[config.mk]
export PLATFORM = asap7
export DESIGN_NAME = raw_bram_port_arbiter
export DESIGN_NICKNAME = d
export VERILOG_FILES = /design/src/rtl/raw_bram_port_arbiter.sv
export SDC_FILE = /design/constraint.sdc
export NUM_CORES = 1
export LEC_CHECK = 0
export BUFFER_PORTS_ARGS = -buffer_cell BUFx2_ASAP7_75t_R
export CORE_UTILIZATION = 35
export CORNER = BC
export DETAILED_ROUTE_END_ITERATION = 6
export GPL_TIMING_DRIVEN = 0
export PLACE_DENSITY_LB_ADDON = 0.25
export SLEW_MARGIN = 0
export SYNTH_ARGS = -nofsm -noshare
export SYNTH_HDL_FRONTEND = slang
export SYNTH_SLANG_ARGS = --single-unit
[constraint.sdc]
# times in ps, capacitances in fF
create_clock -name clk -period 310 [get_ports clk]
set_clock_uncertainty 10 [all_clocks]
set_input_delay 62 -clock clk [delete_from_list [all_inputs] [get_ports clk]]
set_output_delay 62 -clock clk [all_outputs]
set_load 3 [all_outputs]
[src/rtl/raw_bram_port_arbiter.sv]
// Round-robin arbiter sharing one raw BRAM port among NUM_REQ requesters, with
// lockable bursts and owner-tagged read return through the fixed BRAM latency.
module raw_bram_port_arbiter #(
  parameter int NUM_REQ      = 2,
  parameter int ADDR_WIDTH   = 12,
  parameter int DATA_WIDTH   = 64,
  parameter int BRAM_LATENCY = 3
) (
  input  logic                          clk,
  input  logic                          rst,
  input  logic [NUM_REQ-1:0]            req_i,
  input  logic [NUM_REQ-1:0]            lock_i,
  input  logic [NUM_REQ-1:0]            we_i,
  input  logic [NUM_REQ*ADDR_WIDTH-1:0] addr_i,
  input  logic [NUM_REQ*DATA_WIDTH-1:0] wdata_i,
  output logic [NUM_REQ-1:0]            gnt_o,
  output logic [NUM_REQ-1:0]            rvalid_o,
  output logic [DATA_WIDTH-1:0]         rdata_o,
  output logic                          raw_en,
  output logic [ADDR_WIDTH-1:0]         raw_addr,
  output logic [DATA_WIDTH-1:0]         raw_write_data,
  output logic                          we,
  input  logic [DATA_WIDTH-1:0]         raw_read_data,
  output logic                          dbg_locked
);

  // Handshake: a beat from requester i is accepted in the cycle where
  // req_i[i] & gnt_o[i]; the requester holds its request stable until then.
  localparam int IDX_W = (NUM_REQ > 1) ? $clog2(NUM_REQ) : 1;

  typedef enum logic {ST_UNLOCKED = 1'b0, ST_LOCKED = 1'b1} state_t;

  state_t                  state, state_n;
  logic [IDX_W-1:0]        rr, rr_n;
  logic [IDX_W-1:0]        owner, owner_n;
  logic [IDX_W-1:0]        win;
  logic [IDX_W-1:0]        cand;
  int                      cand_i;
  logic                    found;
  logic                    accept;
  logic                    sel_we;
  logic [ADDR_WIDTH-1:0]   sel_addr;
  logic [DATA_WIDTH-1:0]   sel_wdata;
  logic                    tag_v   [0:BRAM_LATENCY];
  logic [IDX_W-1:0]        tag_own [0:BRAM_LATENCY];

  function automatic logic [IDX_W-1:0] next_idx(input logic [IDX_W-1:0] i);
    if (int'(i) == NUM_REQ - 1) return '0;
    return i + 1'b1;
  endfunction

  assign dbg_locked = (state == ST_LOCKED);

  // Grant is forced low while reset is held so the port is quiet asynchronously.
  always_comb begin : grant_logic
    gnt_o  = '0;
    win    = '0;
    found  = 1'b0;
    cand   = '0;
    cand_i = 0;
    if (!rst) begin
      if (state == ST_LOCKED) begin
        if (req_i[owner]) begin
          gnt_o[owner] = 1'b1;
          win          = owner;
        end
      end else begin
        for (int k = 0; k < NUM_REQ; k++) begin
          cand_i = int'(rr) + k;
          if (cand_i >= NUM_REQ) cand_i = cand_i - NUM_REQ;
          cand = IDX_W'(cand_i);
          if (!found && req_i[cand]) begin
            found       = 1'b1;
            win         = cand;
            gnt_o[cand] = 1'b1;
          end
        end
      end
    end
  end

  assign accept = |gnt_o;

  always_comb begin : winner_mux
    sel_we    = 1'b0;
    sel_addr  = '0;
    sel_wdata = '0;
    for (int k = 0; k < NUM_REQ; k++) begin
      if (gnt_o[k]) begin
        sel_we    = we_i[k];
        sel_addr  = addr_i[k*ADDR_WIDTH +: ADDR_WIDTH];
        sel_wdata = wdata_i[k*DATA_WIDTH +: DATA_WIDTH];
      end
    end
  end

  always_comb begin : next_state_logic
    state_n = state;
    rr_n    = rr;
    owner_n = owner;
    if (accept) begin
      if (lock_i[win]) begin
        state_n = ST_LOCKED;
        owner_n = win;
      end else begin
        state_n = ST_UNLOCKED;
        rr_n    = next_idx(win);
      end
    end
  end

  always_ff @(posedge clk or posedge rst) begin
    if (rst) begin
      state <= ST_UNLOCKED;
      rr    <= '0;
      owner <= '0;
    end else begin
      state <= state_n;
      rr    <= rr_n;
      owner <= owner_n;
    end
  end

  // Address and write data hold their last value across idle cycles.
  always_ff @(posedge clk or posedge rst) begin
    if (rst) begin
      raw_en         <= 1'b0;
      we             <= 1'b0;
      raw_addr       <= '0;
      raw_write_data <= '0;
    end else if (accept) begin
      raw_en         <= 1'b1;
      we             <= sel_we;
      raw_addr       <= sel_addr;
      raw_write_data <= sel_wdata;
    end else begin
      raw_en <= 1'b0;
      we     <= 1'b0;
    end
  end

  // Stage 0 mirrors the port register; the last stage lines up with read data.
  always_ff @(posedge clk or posedge rst) begin
    if (rst) begin
      for (int k = 0; k <= BRAM_LATENCY; k++) begin
        tag_v[k]   <= 1'b0;
        tag_own[k] <= '0;
      end
    end else begin
      tag_v[0]   <= accept & ~sel_we;
      tag_own[0] <= win;
      for (int k = 1; k <= BRAM_LATENCY; k++) begin
        tag_v[k]   <= tag_v[k-1];
        tag_own[k] <= tag_own[k-1];
      end
    end
  end

  always_comb begin : read_return
    rvalid_o = '0;
    if (tag_v[BRAM_LATENCY]) rvalid_o[tag_own[BRAM_LATENCY]] = 1'b1;
  end

  assign rdata_o = raw_read_data;

endmodule
Word-level counts from Yosys, hierarchy flattened
Cells that the tools add are included.

Output and inout bits: 147. Bits in registers: 89.

Reduce and logical (&&, ||, !) cells: 9. Multiplexer cells: 52. Add/sub/neg operators: 4. Order comparisons: 11. Bitwise operators: 4.

Operator list (count): $mux W64 (2); $mux W1 (36); $mux W12 (2); $mux W2 (8); $lt A1 B2 Y1 const B (5); $logic_and A1 B1 Y1 (5); $demux W1 S1 (4); $ge A1 B1 Y1 const B (4); $reduce_and A2 Y1 (2); $add A1 B1 Y2 const B (1); $ge A1 B2 Y1 const B (1); $ge A2 B2 Y1 const B (1); $not A1 Y1 (2); $or A2 B2 Y2 (1); $reduce_or A2 Y1 (1); $sub A1 B1 Y1 const B (2); $add A1 B1 Y1 const B (1); $and A1 B1 Y1 (1); $logic_not A1 Y1 (1).

Logic depth before layout (Yosys ltp)
Gate-level depths: netlist of the first run.

Depth after elaboration: 19. Mapped depth: 7.

Least setup slack after synthesis of the first run
OpenSTA, ideal clock, no wires.

Kind: input to output. From: input port rst. To: output port gnt_o[1]. Arrival: 254.4 ps. Stages on the path: 5. Path slack: -16.4 ps. Data required time: 238.0 ps. Path buffers: 2. Cells stage by stage: INVx2 -> AND2x4 -> BUFx3 -> AND2x2 -> BUFx2.

Cells in the longest elaborated chain, start to end: 1.

Ends and longest elaborated chain: from (decl) (line 10) `input logic rst,`; $mux W2 (line 61) `if (!rst) begin`; to (decl) (line 16) `output logic [NUM_REQ-1:0] gnt_o,`.

No other way between the ends.

Worst setup path after layout of the first run
From: register state, in the netlist dbg_locked. To: output port gnt_o[1].

Cells in the longest elaborated chain, start to end: 2.

Ends and longest elaborated chain: from (decl) (line 33) `state_t state, state_n;`; from (signal assigned) (line 118) `state <= state_n;`; $mux W2 (line 62) `if (state == ST_LOCKED) begin`; $mux W2 (line 61).

No other way between the ends.

==> results by group, run 1 <==
Timing
  • RSZ-0062 raised after global routing: false
  • Worst Hold Margin: 10.30 ps
  • Min Tclk post-route: 289.0 ps
  • Actual slew at the worst max-slew pin: 145.7 ps
  • Worst slew margin: 54.47%
  • Setup_tns: 0 ps
  • Max Clock Freq: 3.461 GHz
  • Fin. max-slew vios: 0
  • Final worst-path cycle share: 93.22%
  • Hold Vio Cnt, Final: 0
  • Final setup viols: 0

Synthesis
  • Primary FF master, synth: DFFASRHQNx1
  • Largest cells by area after synthesis: DFFASRHQNx1 51%, AO33x2 17%, BUFx2 11%, AO21x1 10%, INVx1 5.9%
  • Synth area leader: DFFASRHQNx1
  • Post-synth top cells: 99 x BUFx2, 90 x INVx1, 89 x DFFASRHQNx1
  • Post-Synthesis Cells: 461
  • Syn avg cell area: 0.1436 sq um
  • Synth async-reset ratio: 100.0%
  • Register area share after synthesis: 50.98%
  • Synth warnings: 1
  • Synth cell types: 21
  • Synth Register Bits: 89
  • Share of the synthesized area in the top cell type: 50.98%
  • Most numerous cell in the Yosys netlist: BUFx2
  • Cell Area, Synth: 66.18 sq um

Critical path
  • Crit-path most repeated cell: BUFx2
  • Setup crit end: gnt_o[1]
  • Crit Path Max Fanout: 10
  • CP delay by family, top: flip-flops
  • Worst path bufs/invs: 3
  • CP Capture Type: primary output
  • Worst path depth: 6
  • CP max stage delay: 55 ps
  • Worst endpoint required time: 238 ps
  • R2R depth: 7
  • Crit Path Class: reg2out
  • Data arrival, critical path: 217 ps
  • Worst-path cell chain: AND3x1, AOI21x1, BUFx6f, AND2x2, BUFx2, BUFx2
  • Critical Path Slowest Stage Cell: DFFASRHQNx1
  • Crit path launch type: register
  • Reg2reg start: dbg_locked$_DFFE_PP0P_
  • R2r setup slk: 80 ps
  • Reg2reg end: raw_write_data[37]$_DFFE_PP0P_
  • Origin of the worst setup path: dbg_locked$_DFFE_PP0P_

Floorplanning
  • Die area: 248.1 sq um
  • Rows: 50
  • Die extent in x: 15.75 um
  • Starting Density: 35.74%
  • IO Count: 371
  • Core area: 185.2 sq um
  • Die Y-Extent: 15.75 um

GRT
  • Most used routing layer: M2
  • GRT Overall Usage: 9.760%
  • M2 usage in global routing: 21.00%
  • M4 Track Usage GR: 5.620%
  • Vias in the first global route: 6113
  • Largest net degree at the start of global routing: 92
  • Total grt overflow: 0
  • First-pass GRT wire length: 3053 um
  • M3 usage: 16.73%

CTS
  • H-tree depth: 3
  • CTS Buf Count: 9
  • Maximum root-to-sink buffer count: 2
  • Worst skew pair latency: 49 ps
  • CTS Root Cell: BUFx4
  • CTS tree: built
  • Clock slew at reported path FFs: 20 ps
  • # clock sinks: 89

Final layout
  • Layout fillers: 1079
  • Area delta synth->final: 47.21%
  • Layout Nets: 1092
  • Share of cells above drive strength 1: 59.06%
  • Reg area: 33.74 sq um
  • Multi-input logic area: 20.11 sq um
  • # diodes: 0

Worst hold path
  • Hold Crit Class: in2async

Power
  • Pwr Total: 2355 uW
  • Cell Pwr Density: 24180 nW/um^2
  • Peak VDD IR: 0.005196 V
  • Leakage: 0.04403 uW

Detailed routing
  • Drt wl/cell: 2.133 um
  • Antenna-violating nets left: 0
  • Drt drc: 0
  • First drt pass iteration count: 4
  • Total wire length: 2073 um
  • Iter 0 DRT Violations: 138
  • Via count: 6322
  • DR vias/cell: 6.504

Placed design
  • IO buf count: 306
  • DP HPWL: 1638 um
  • Global placement routability congestion: 0.5831

Run
  • Max-capacitance violation count: 0

Status
  • Status: completed
-- layout make-up --
| type | instances | area share (%) |
|---|---|---|
| flip-flops and latches | 89 | 34.63 |
| repair buffers | 308 | 23.08 |
| multi-input cells | 172 | 20.64 |
| plain buffers | 107 | 8.456 |
| inverters | 92 | 4.430 |
| tie cells | 89 | 3.996 |
| well taps | 100 | 2.993 |
| clock buffers | 12 | 1.497 |
| clock inverters | 3 | 0.2843 |
-- placed cells by master (no fill, tap or decap), types with 2 or more instances in the layout --
cell type    netlist  final
BUFx2             99    406
INVx1             90     90
DFFASRHQNx1       89     89
TIEHIx1            1     89
AO33x2            77     77
AO21x1            76     76
BUFx4              0      9
BUFx6f             5      5
AND2x2             4      4
AOI22x1            4      4
BUFx3              2      4
NAND3x1            2      2
NOR2x1             2      2
BUFx12             0      2
INVx5              0      2
-- routing by layer --
layer	part of all wire (%)	vias to the layer above	wire, um
M7	0	-	0
M6	0	0	0
M5	9.6	0	198
M4	17	201	346
M3	40	602	819
M2	34	3208	709
M1	-	2311	-
-- flip-flops by register name, summed over array words and instances (netlist names) --
| register | flops |
|---|---|
| dbg_locked | 1 |
| owner | 1 |
| raw_addr | 12 |
| raw_en | 1 |
| raw_write_data | 64 |
| rr | 1 |
| tag_own | 4 |
| tag_v | 4 |
| we | 1 |
-- power by group --
group	total, uW	switching, uW	leakage [uW]	internal, uW
Clock	274	150	0.00140	124
Sequential	785	68.0	0.0102	717
Combinational	1300	722	0.0324	575
Total	2360	940	0.0440	1420
-- kinds of logic (layout without fill, tap and decap cells) --
| logic type | Yosys count | in the layout | share of synthesized area [%] |
|---|---|---|---|
| simple gates | 12 | 12 | 1.895 |
| compound gates | 160 | 160 | 28.49 |
| other cells | 1 | 89 | 0.06609 |
| flops | 89 | 89 | 50.98 |
| buf+inv | 199 | 522 | 18.57 |
-- repair_timing --
item	4_1_cts	5_1_grt
setup buffers	0	2
endpoints found under the setup margin	2	1
gates resized for setup	3	1
hold buffers	0	0
cloned	0	0
-- through the flow --
stage	area [sq um]	std cells	utilization, %	setup WS (ps)
finish	97.42	972	52.61	21.03
global route	97.42	972	52.61	4.745
global placement	95.27	955	51.45	-38.28
floorplan	70.04	549	-	18.74
CTS	97.04	970	52.41	0.2229
detailed placement	95.27	955	51.45	-39.03
-- how the worst min path moves through the flow --
| stage | end | startpoint |
|---|---|---|
| CTS | owner$_DFFE_PP0P_ | lock_i[1] |
| detailed placement | tag_v[0]$_DFF_PP0_ | tag_v[1]$_DFF_PP0_ |
| global placement | tag_own[2]$_DFF_PP0_ | tag_own[3]$_DFF_PP0_ |
| floorplan | tag_own[0]$_DFF_PP0_ | tag_own[1]$_DFF_PP0_ |
| finish | raw_write_data[35]$_DFFE_PP0P_ | rst |
| global route | owner$_DFFE_PP0P_ | lock_i[1] |
(Power assumes the default switching activity.)
==> run 2, diff against run 1 <==
==> constraint.sdc (replaced) <==
# times in ps, capacitances in fF
create_clock -name clk -period 290 [get_ports clk]
set_clock_uncertainty 10 [all_clocks]
set_input_delay 58 -clock clk [delete_from_list [all_inputs] [get_ports clk]]
set_output_delay 58 -clock clk [all_outputs]
set_load 3 [all_outputs]
==> run 2 against run 1 <==
  * Die area is the same
  * Count of clock-buffer cells in the layout is the same
  * Routed wire length grew 1.3%
  * Final cell count grew 0.10%
  * Power grew 6.8%
  * Clock power grew 7%
  * Cell area is essentially flat
  * Worst setup slack lost 12 ps
  * Register-to-register slack lost 19 ps
  * Flip-flop and latch count is the same
  * Sequential power grew 6.8%
  * Largest cell class unchanged
==> results by group, run 2 (synthesized netlist as in run 1, its figures left out) <==
Floorplanning
  • IO Count: 371 (unchanged)
  • Die extent in x: 15.75 um (unchanged)
  • Die area: 248.1 sq um (unchanged)
  • Rows: 50 (unchanged)
  • Core area: 185.2 sq um (unchanged)
  • Starting Density: 35.74% (unchanged)
  • Die Y-Extent: 15.75 um (unchanged)

Placed design
  • Instance area after placement: 95.27 sq um (unchanged)
  • DP HPWL: 1638 um (unchanged)
  • Post-Place Cells: 955 (unchanged)
  • Global placement routability congestion: 0.5831 (unchanged)
  • IO buf count: 306 (unchanged)

Status
  • Status: completed

Critical path
  • Worst endpoint required time: 222 ps (-16 ps)
  • Crit Path Max Fanout: 10 (unchanged)
  • Crit-path most repeated cell: BUFx2
  • Data arrival, critical path: 213 ps (-4 ps)
  • Crit path launch type: register
  • Crit Path Class: reg2out
  • Critical Path Slowest Stage Cell: DFFASRHQNx1
  • CP max stage delay: 55 ps (about the same)
  • CP delay by family, top: buffers and inverters
  • Worst path bufs/invs: 3 (unchanged)
  • Worst-path cell chain: NAND2x1, OA22x2, BUFx6f, BUFx2, AND2x2, BUFx2
  • R2R depth: 7 (unchanged)
  • Worst path depth: 6 (unchanged)
  • CP Capture Type: primary output

GRT
  • First-pass GRT wire length: 3063 um (+0.33%)
  • GRT Overall Usage: 9.805% (+0.045 points)
  • Total grt overflow: 0 (unchanged)
  • Vias in the first global route: 6114 (+0.016%)
  • Largest net degree at the start of global routing: 92 (unchanged)

Final layout
  • Largest Register: raw_write_data
  • # diodes: 0 (unchanged)
  • Share of cells above drive strength 1: 59.11% (about the same)
  • Design area: 97.38 sq um (about the same)
  • Max FFs per register: 64 (unchanged)
  • Commonest non-fill, non-tap cell in the layout: BUFx2
  • Final Non-Filler Cells: 973 (+0.10%)
  • Layout Nets: 1093 (+0.092%)
  • Most frequent cells in the layout: 406 x BUFx2, 90 x INVx1, 89 x DFFASRHQNx1, 89 x TIEHIx1, 77 x AO33x2
  • Area delta synth->final: 47.15% (about the same)
  • Biggest regs: raw_write_data: 64 flops, raw_addr: 12 flops

Detailed routing
  • Iter 0 DRT Violations: 126 (-8.7%)
  • DR WL M3: 844 um (+3.1%)
  • Total wire length: 2100 um (+1.3%)
  • Antenna-violating nets left: 0 (unchanged)
  • DR vias/cell: 6.536 (+0.50%)
  • WL M2: 712 um (+0.42%)
  • Drt drc: 0 (unchanged)
  • Drt wl/cell: 2.158 um (+1.2%)
  • Top sig layer: M5
  • First drt pass iteration count: 4 (unchanged)
  • WL M4: 353 um (+2.0%)
  • Via count: 6360 (+0.60%)

Timing
  • RSZ-0062 raised after global routing: false
  • Hold Vio Cnt, Final: 0 (unchanged)
  • Actual slew at the worst max-slew pin: 114.8 ps (-30.89 ps)
  • Final worst-path cycle share: 96.94%
  • Final setup viols: 0 (unchanged)
  • Worst slew margin: 64.13% (+9.7 points)
  • Fin. max-slew vios: 0 (unchanged)
  • Max Clock Freq: 3.557 GHz
  • Min Tclk post-route: 281.1 ps

Worst hold path
  • Hold Crit Class: in2reg
  • WHS Path Cells: 2

CTS
  • CTS Root Cell: BUFx4
  • H-tree depth: 3 (unchanged)
  • # clock sinks: 89 (unchanged)
  • Maximum root-to-sink buffer count: 2 (unchanged)
  • Clock slew at reported path FFs: 20 ps (about the same)
  • Worst skew pair latency: 48 ps (about the same)
  • CTS Buf Count: 9 (unchanged)
  • CTS tree: built

Power
  • Cell Pwr Density: 25820 nW/um^2 (+6.8%)
  • Peak VDD IR: 0.005733 V (+10%)
  • Leakage: 0.04412 uW (+0.22%)

Run
  • Max-capacitance violation count: 0 (unchanged)
## run 2: routing by layer
| layer | up-vias | global-route usage (%) |
|---|---|---|
| M2 | 3223 | 21.16 |
| M7 | - | 0 |
| M6 | 0 | 0 |
| M1 | 2313 | - |
| M4 | 199 | 5.620 |
| M3 | 625 | 16.80 |
| M5 | 0 | 5.344 |
## run 2: power breakdown
group	internal (uW)	switching (uW)	leakage, uW
Clock	132	160	0.00140
Sequential	766	72.6	0.0102
Combinational	611	773	0.0325
Total	1510	1010	0.0441
## run 2: timing repair
| action | 4_1_cts | 5_1_grt |
|---|---|---|
| hold buffers | 0 | 0 |
| cloned | 0 | 1 |
| setup endpoints to repair | 2 | 1 |
| gates resized for setup | 6 | 0 |
| pin swaps | 0 | 1 |
| setup buffers | 1 | 1 |
## run 2: final timing paths
kind                                         from                        endpoint  slack, ps
max                        dbg_locked$_DFFE_PP0P_                        gnt_o[0]          9
min                                     lock_i[1]               owner$_DFFE_PP0P_         12
max reg2reg                dbg_locked$_DFFE_PP0P_  raw_write_data[37]$_DFFE_PP0P_         61
min reg2reg                    tag_v[2]$_DFF_PP0_              tag_v[1]$_DFF_PP0_         18
max in group asynchronous                     rst         raw_addr[2]$_DFFE_PP0P_        205
min in group asynchronous                     rst                  rr$_DFFE_PP0P_         15
## run 2: layout make-up
cell class / count / area [sq um]
repair buffers: 308 / 22.48
plain buffers: 107 / 8.238
inverters: 92 / 4.184
multi-input cells: 172 / 20.11
flip-flops and latches: 89 / 33.74
clock inverters: 3 / 0.2770
well taps: 100 / 2.916
tie cells: 89 / 3.893
clock buffers: 12 / 1.458
repair inverters: 1 / 0.08748
fillers: 1085 / 87.79
## run 2: metrics by stage
| step | utilization (%) | hold WS (ps) | setup WS, ps | setup TNS (ps) | power (uW) |
|---|---|---|---|---|---|
| floorplan | - | 20.83 | 6.739 | 0 | 1806 |
| global placement | 51.45 | 21.10 | -50.28 | -1563 | 2230 |
| detailed placement | 51.45 | 21.12 | -51.03 | -1690 | 2235 |
| CTS | 52.50 | 10.21 | 1.862 | 0 | 2529 |
| global route | 52.59 | 8.228 | 0.3729 | 0 | 2608 |
| finish | 52.59 | 11.85 | 8.880 | 0 | 2514 |
==> run 3, diff against run 2 <==
==> constraint.sdc (replaced) <==
# times in ps, capacitances in fF
create_clock -name clk -period 320 [get_ports clk]
set_clock_uncertainty 10 [all_clocks]
set_input_delay 64 -clock clk [delete_from_list [all_inputs] [get_ports clk]]
set_output_delay 64 -clock clk [all_outputs]
set_load 3 [all_outputs]
==> run 3 against run 2 <==
  * Largest cell class unchanged
  * Power decreased by 9.7%
  * Combinational power decreased by 9%
  * Highest routed layer unchanged
  * Hold slack worse by 1.3 ps
==> results by group, run 3 (synthesized netlist as in run 1, its figures left out) <==
Status
  • Status: completed

GRT
  • Total grt overflow: 0 (unchanged)
  • M3 usage: 16.73% (-0.061 points)
  • M2 usage in global routing: 21.00% (-0.16 points)
  • Vias in the first global route: 6113 (-0.016%)
  • M4 Track Usage GR: 5.620% (unchanged)
  • GRT Overall Usage: 9.760% (-0.045 points)
  • Most used routing layer: M2
  • Largest net degree at the start of global routing: 92 (unchanged)
  • First-pass GRT wire length: 3053 um (-0.33%)

Final layout
  • # diodes: 0 (unchanged)
  • Layout fillers: 1078 (-0.65%)
  • Max FFs per register: 64 (unchanged)
  • Layout Nets: 1090 (-0.27%)
  • Commonest non-fill, non-tap cell in the layout: BUFx2
  • Share of cells above drive strength 1: 58.97% (-0.14 points)
  • Area delta synth->final: 46.64%
  • Most frequent cells in the layout: 406 x BUFx2, 90 x INVx1, 89 x DFFASRHQNx1, 89 x TIEHIx1, 77 x AO33x2
  • Largest Register: raw_write_data
  • Design area: 97.04 sq um (-0.34%)
  • Biggest regs: raw_write_data: 64 flops, raw_addr: 12 flops

Power
  • Switching pwr: 907.4 uW (-9.7%)
  • Sequential share of power: 33.5% (+0.2 points)
  • Switching share of power: 39.95% (about the same)
  • Pwr Total: 2271 uW (-9.7%)
  • Cell Pwr Density: 23410 nW/um^2 (-9.3%)
  • Internal power: 1364 uW (-9.6%)
  • Leakage: 0.04383 uW (-0.66%)
  • Combinational Power Share: 54.9% (about the same)
  • Peak VDD IR: 0.004850 V (-15%)
  • Clock share of power: 11.6% (about the same)

Critical path
  • Data arrival, critical path: 246 ps (+32 ps)
  • Worst-path cell chain: BUFx2, INVx6, AND2x4, BUFx3, AND2x2, BUFx2, BUFx2
  • Critical Path Slowest Stage Cell: AND2x4
  • Crit Path Class: in2out
  • R2r setup slk: 97 ps (+36 ps)
  • Crit Path Max Fanout: 91 (+81)
  • Crit path launch type: input pin
  • CP Capture Type: primary output
  • Crit-path most repeated cell: BUFx2
  • Reg2reg start: dbg_locked$_DFFE_PP0P_
  • R2R depth: 6 (-1)
  • Worst path depth: 7 (+1)
  • CP delay by family, top: buffers and inverters
  • Worst path bufs/invs: 5 (+2)
  • Worst endpoint required time: 246 ps (+24 ps)
  • Reg2reg end: raw_write_data[37]$_DFFE_PP0P_
  • CP max stage delay: 38 ps (-16 ps)

Detailed routing
  • Antenna-violating nets left: 0 (unchanged)
  • Total wire length: 2069 um (-1.5%)
  • First drt pass iteration count: 4 (unchanged)
  • DR vias/cell: 6.521 (-0.24%)
  • Drt wl/cell: 2.133 um (-1.2%)
  • Drt drc: 0 (unchanged)
  • Iter 0 DRT Violations: 131 (+4.0%)
  • Via count: 6325 (-0.55%)

CTS
  • H-tree depth: 3 (unchanged)
  • # clock sinks: 89 (unchanged)
  • CTS Buf Count: 9 (unchanged)
  • Worst skew pair latency: 48 ps (about the same)
  • Maximum root-to-sink buffer count: 2 (unchanged)
  • Clock slew at reported path FFs: 21 ps (about the same)
  • CTS tree: built
  • CTS Root Cell: BUFx4

Placed design
  • DP HPWL: 1638 um (unchanged)
  • IO buf count: 306 (unchanged)
  • Instance area after placement: 95.27 sq um (unchanged)
  • Global placement routability congestion: 0.5831 (unchanged)

Floorplanning
  • Starting Density: 35.74% (unchanged)
  • Die Y-Extent: 15.75 um (unchanged)
  • Die area: 248.1 sq um (unchanged)
  • Core area: 185.2 sq um (unchanged)
  • IO Count: 371 (unchanged)
  • Rows: 50 (unchanged)
  • Die extent in x: 15.75 um (unchanged)

Timing
  • Hold Vio Cnt, Final: 0 (unchanged)
  • Worst Hold Margin: 10.57 ps (-1.276 ps)
  • Min Tclk post-route: 319.5 ps
  • Final worst-path cycle share: 99.86%
  • Actual slew at the worst max-slew pin: 173.6 ps (+58.78 ps)
  • RSZ-0062 raised after global routing: false
  • Final setup viols: 0 (unchanged)
  • Worst slew margin: 45.76% (-18 points)
  • Fin. max-slew vios: 0 (unchanged)
  • Max Clock Freq: 3.130 GHz

Run
  • Max-capacitance violation count: 0 (unchanged)

Worst hold path
  • Hold Crit Class: in2async
[run 3: cell count changes in the layout (fill, tap and decap cells not counted)]
cell    change
BUFx3       -2
INVx11      -1
INVx6       +1
INVx4       -1
[run 3: stage by stage]
stage	setup slack (ps)	setup TNS (ps)	utilization [%]	cells
floorplan	24.74	0	-	549
global placement	-32.28	-130.7	51.45	955
detailed placement	-33.03	-156.8	51.45	955
CTS	6.660	0	52.41	970
global route	1.338	0	52.41	970
finish	0.4624	0	52.41	970
[run 3: worst max path at each step]
stage                                 startpoint  endpoint  slack [ps]
after floorplan                              rst  gnt_o[1]          25
after detailed placement                     rst  gnt_o[1]         -33
after CTS                                    rst  gnt_o[1]           7
final                                        rst  gnt_o[1]         0.5
after global placement                       rst  gnt_o[1]         -32
after global routing      dbg_locked$_DFFE_PP0P_  gnt_o[1]           1
[run 3: power by group through the flow]
stage / Sequential (uW) / Combinational (uW) / Clock (uW)
2_1_floorplan: 767 / 870 / 0
3_3_place_gp: 771 / 1250 / 0
3_5_place_dp: 774 / 1250 / 0
4_1_cts: 761 / 1260 / 269
5_1_grt: 769 / 1310 / 282
6_report: 760 / 1250 / 264
[run 3: area by class of cell]
type | instances | area [sq um] | area share (%)
buffer | 107 | 8.238 | 8.489
multi-input combinational | 172 | 20.11 | 20.72
sequential | 89 | 33.74 | 34.77
timing repair buffer | 306 | 22.31 | 22.99
clock inverter | 3 | 0.2770 | 0.2855
tie | 89 | 3.893 | 4.011
tap | 100 | 2.916 | 3.005
inverter | 92 | 4.112 | 4.237
clock buffer | 12 | 1.458 | 1.502
[run 3: timing repair]
action | CTS | global route
endpoints found under the setup margin | 2 | 0
resized for setup | 3 | 0
setup buffers | 0 | 0
hold buffers | 0 | 0
[run 3: metal layers]
| layer | share of wire (%) | wire [um] |
|---|---|---|
| M2 | 34 | 703 |
| M3 | 40 | 819 |
| M4 | 17 | 350 |
| M5 | 9.4 | 195 |
| M6 | 0 | 0 |
| M7 | 0 | 0 |
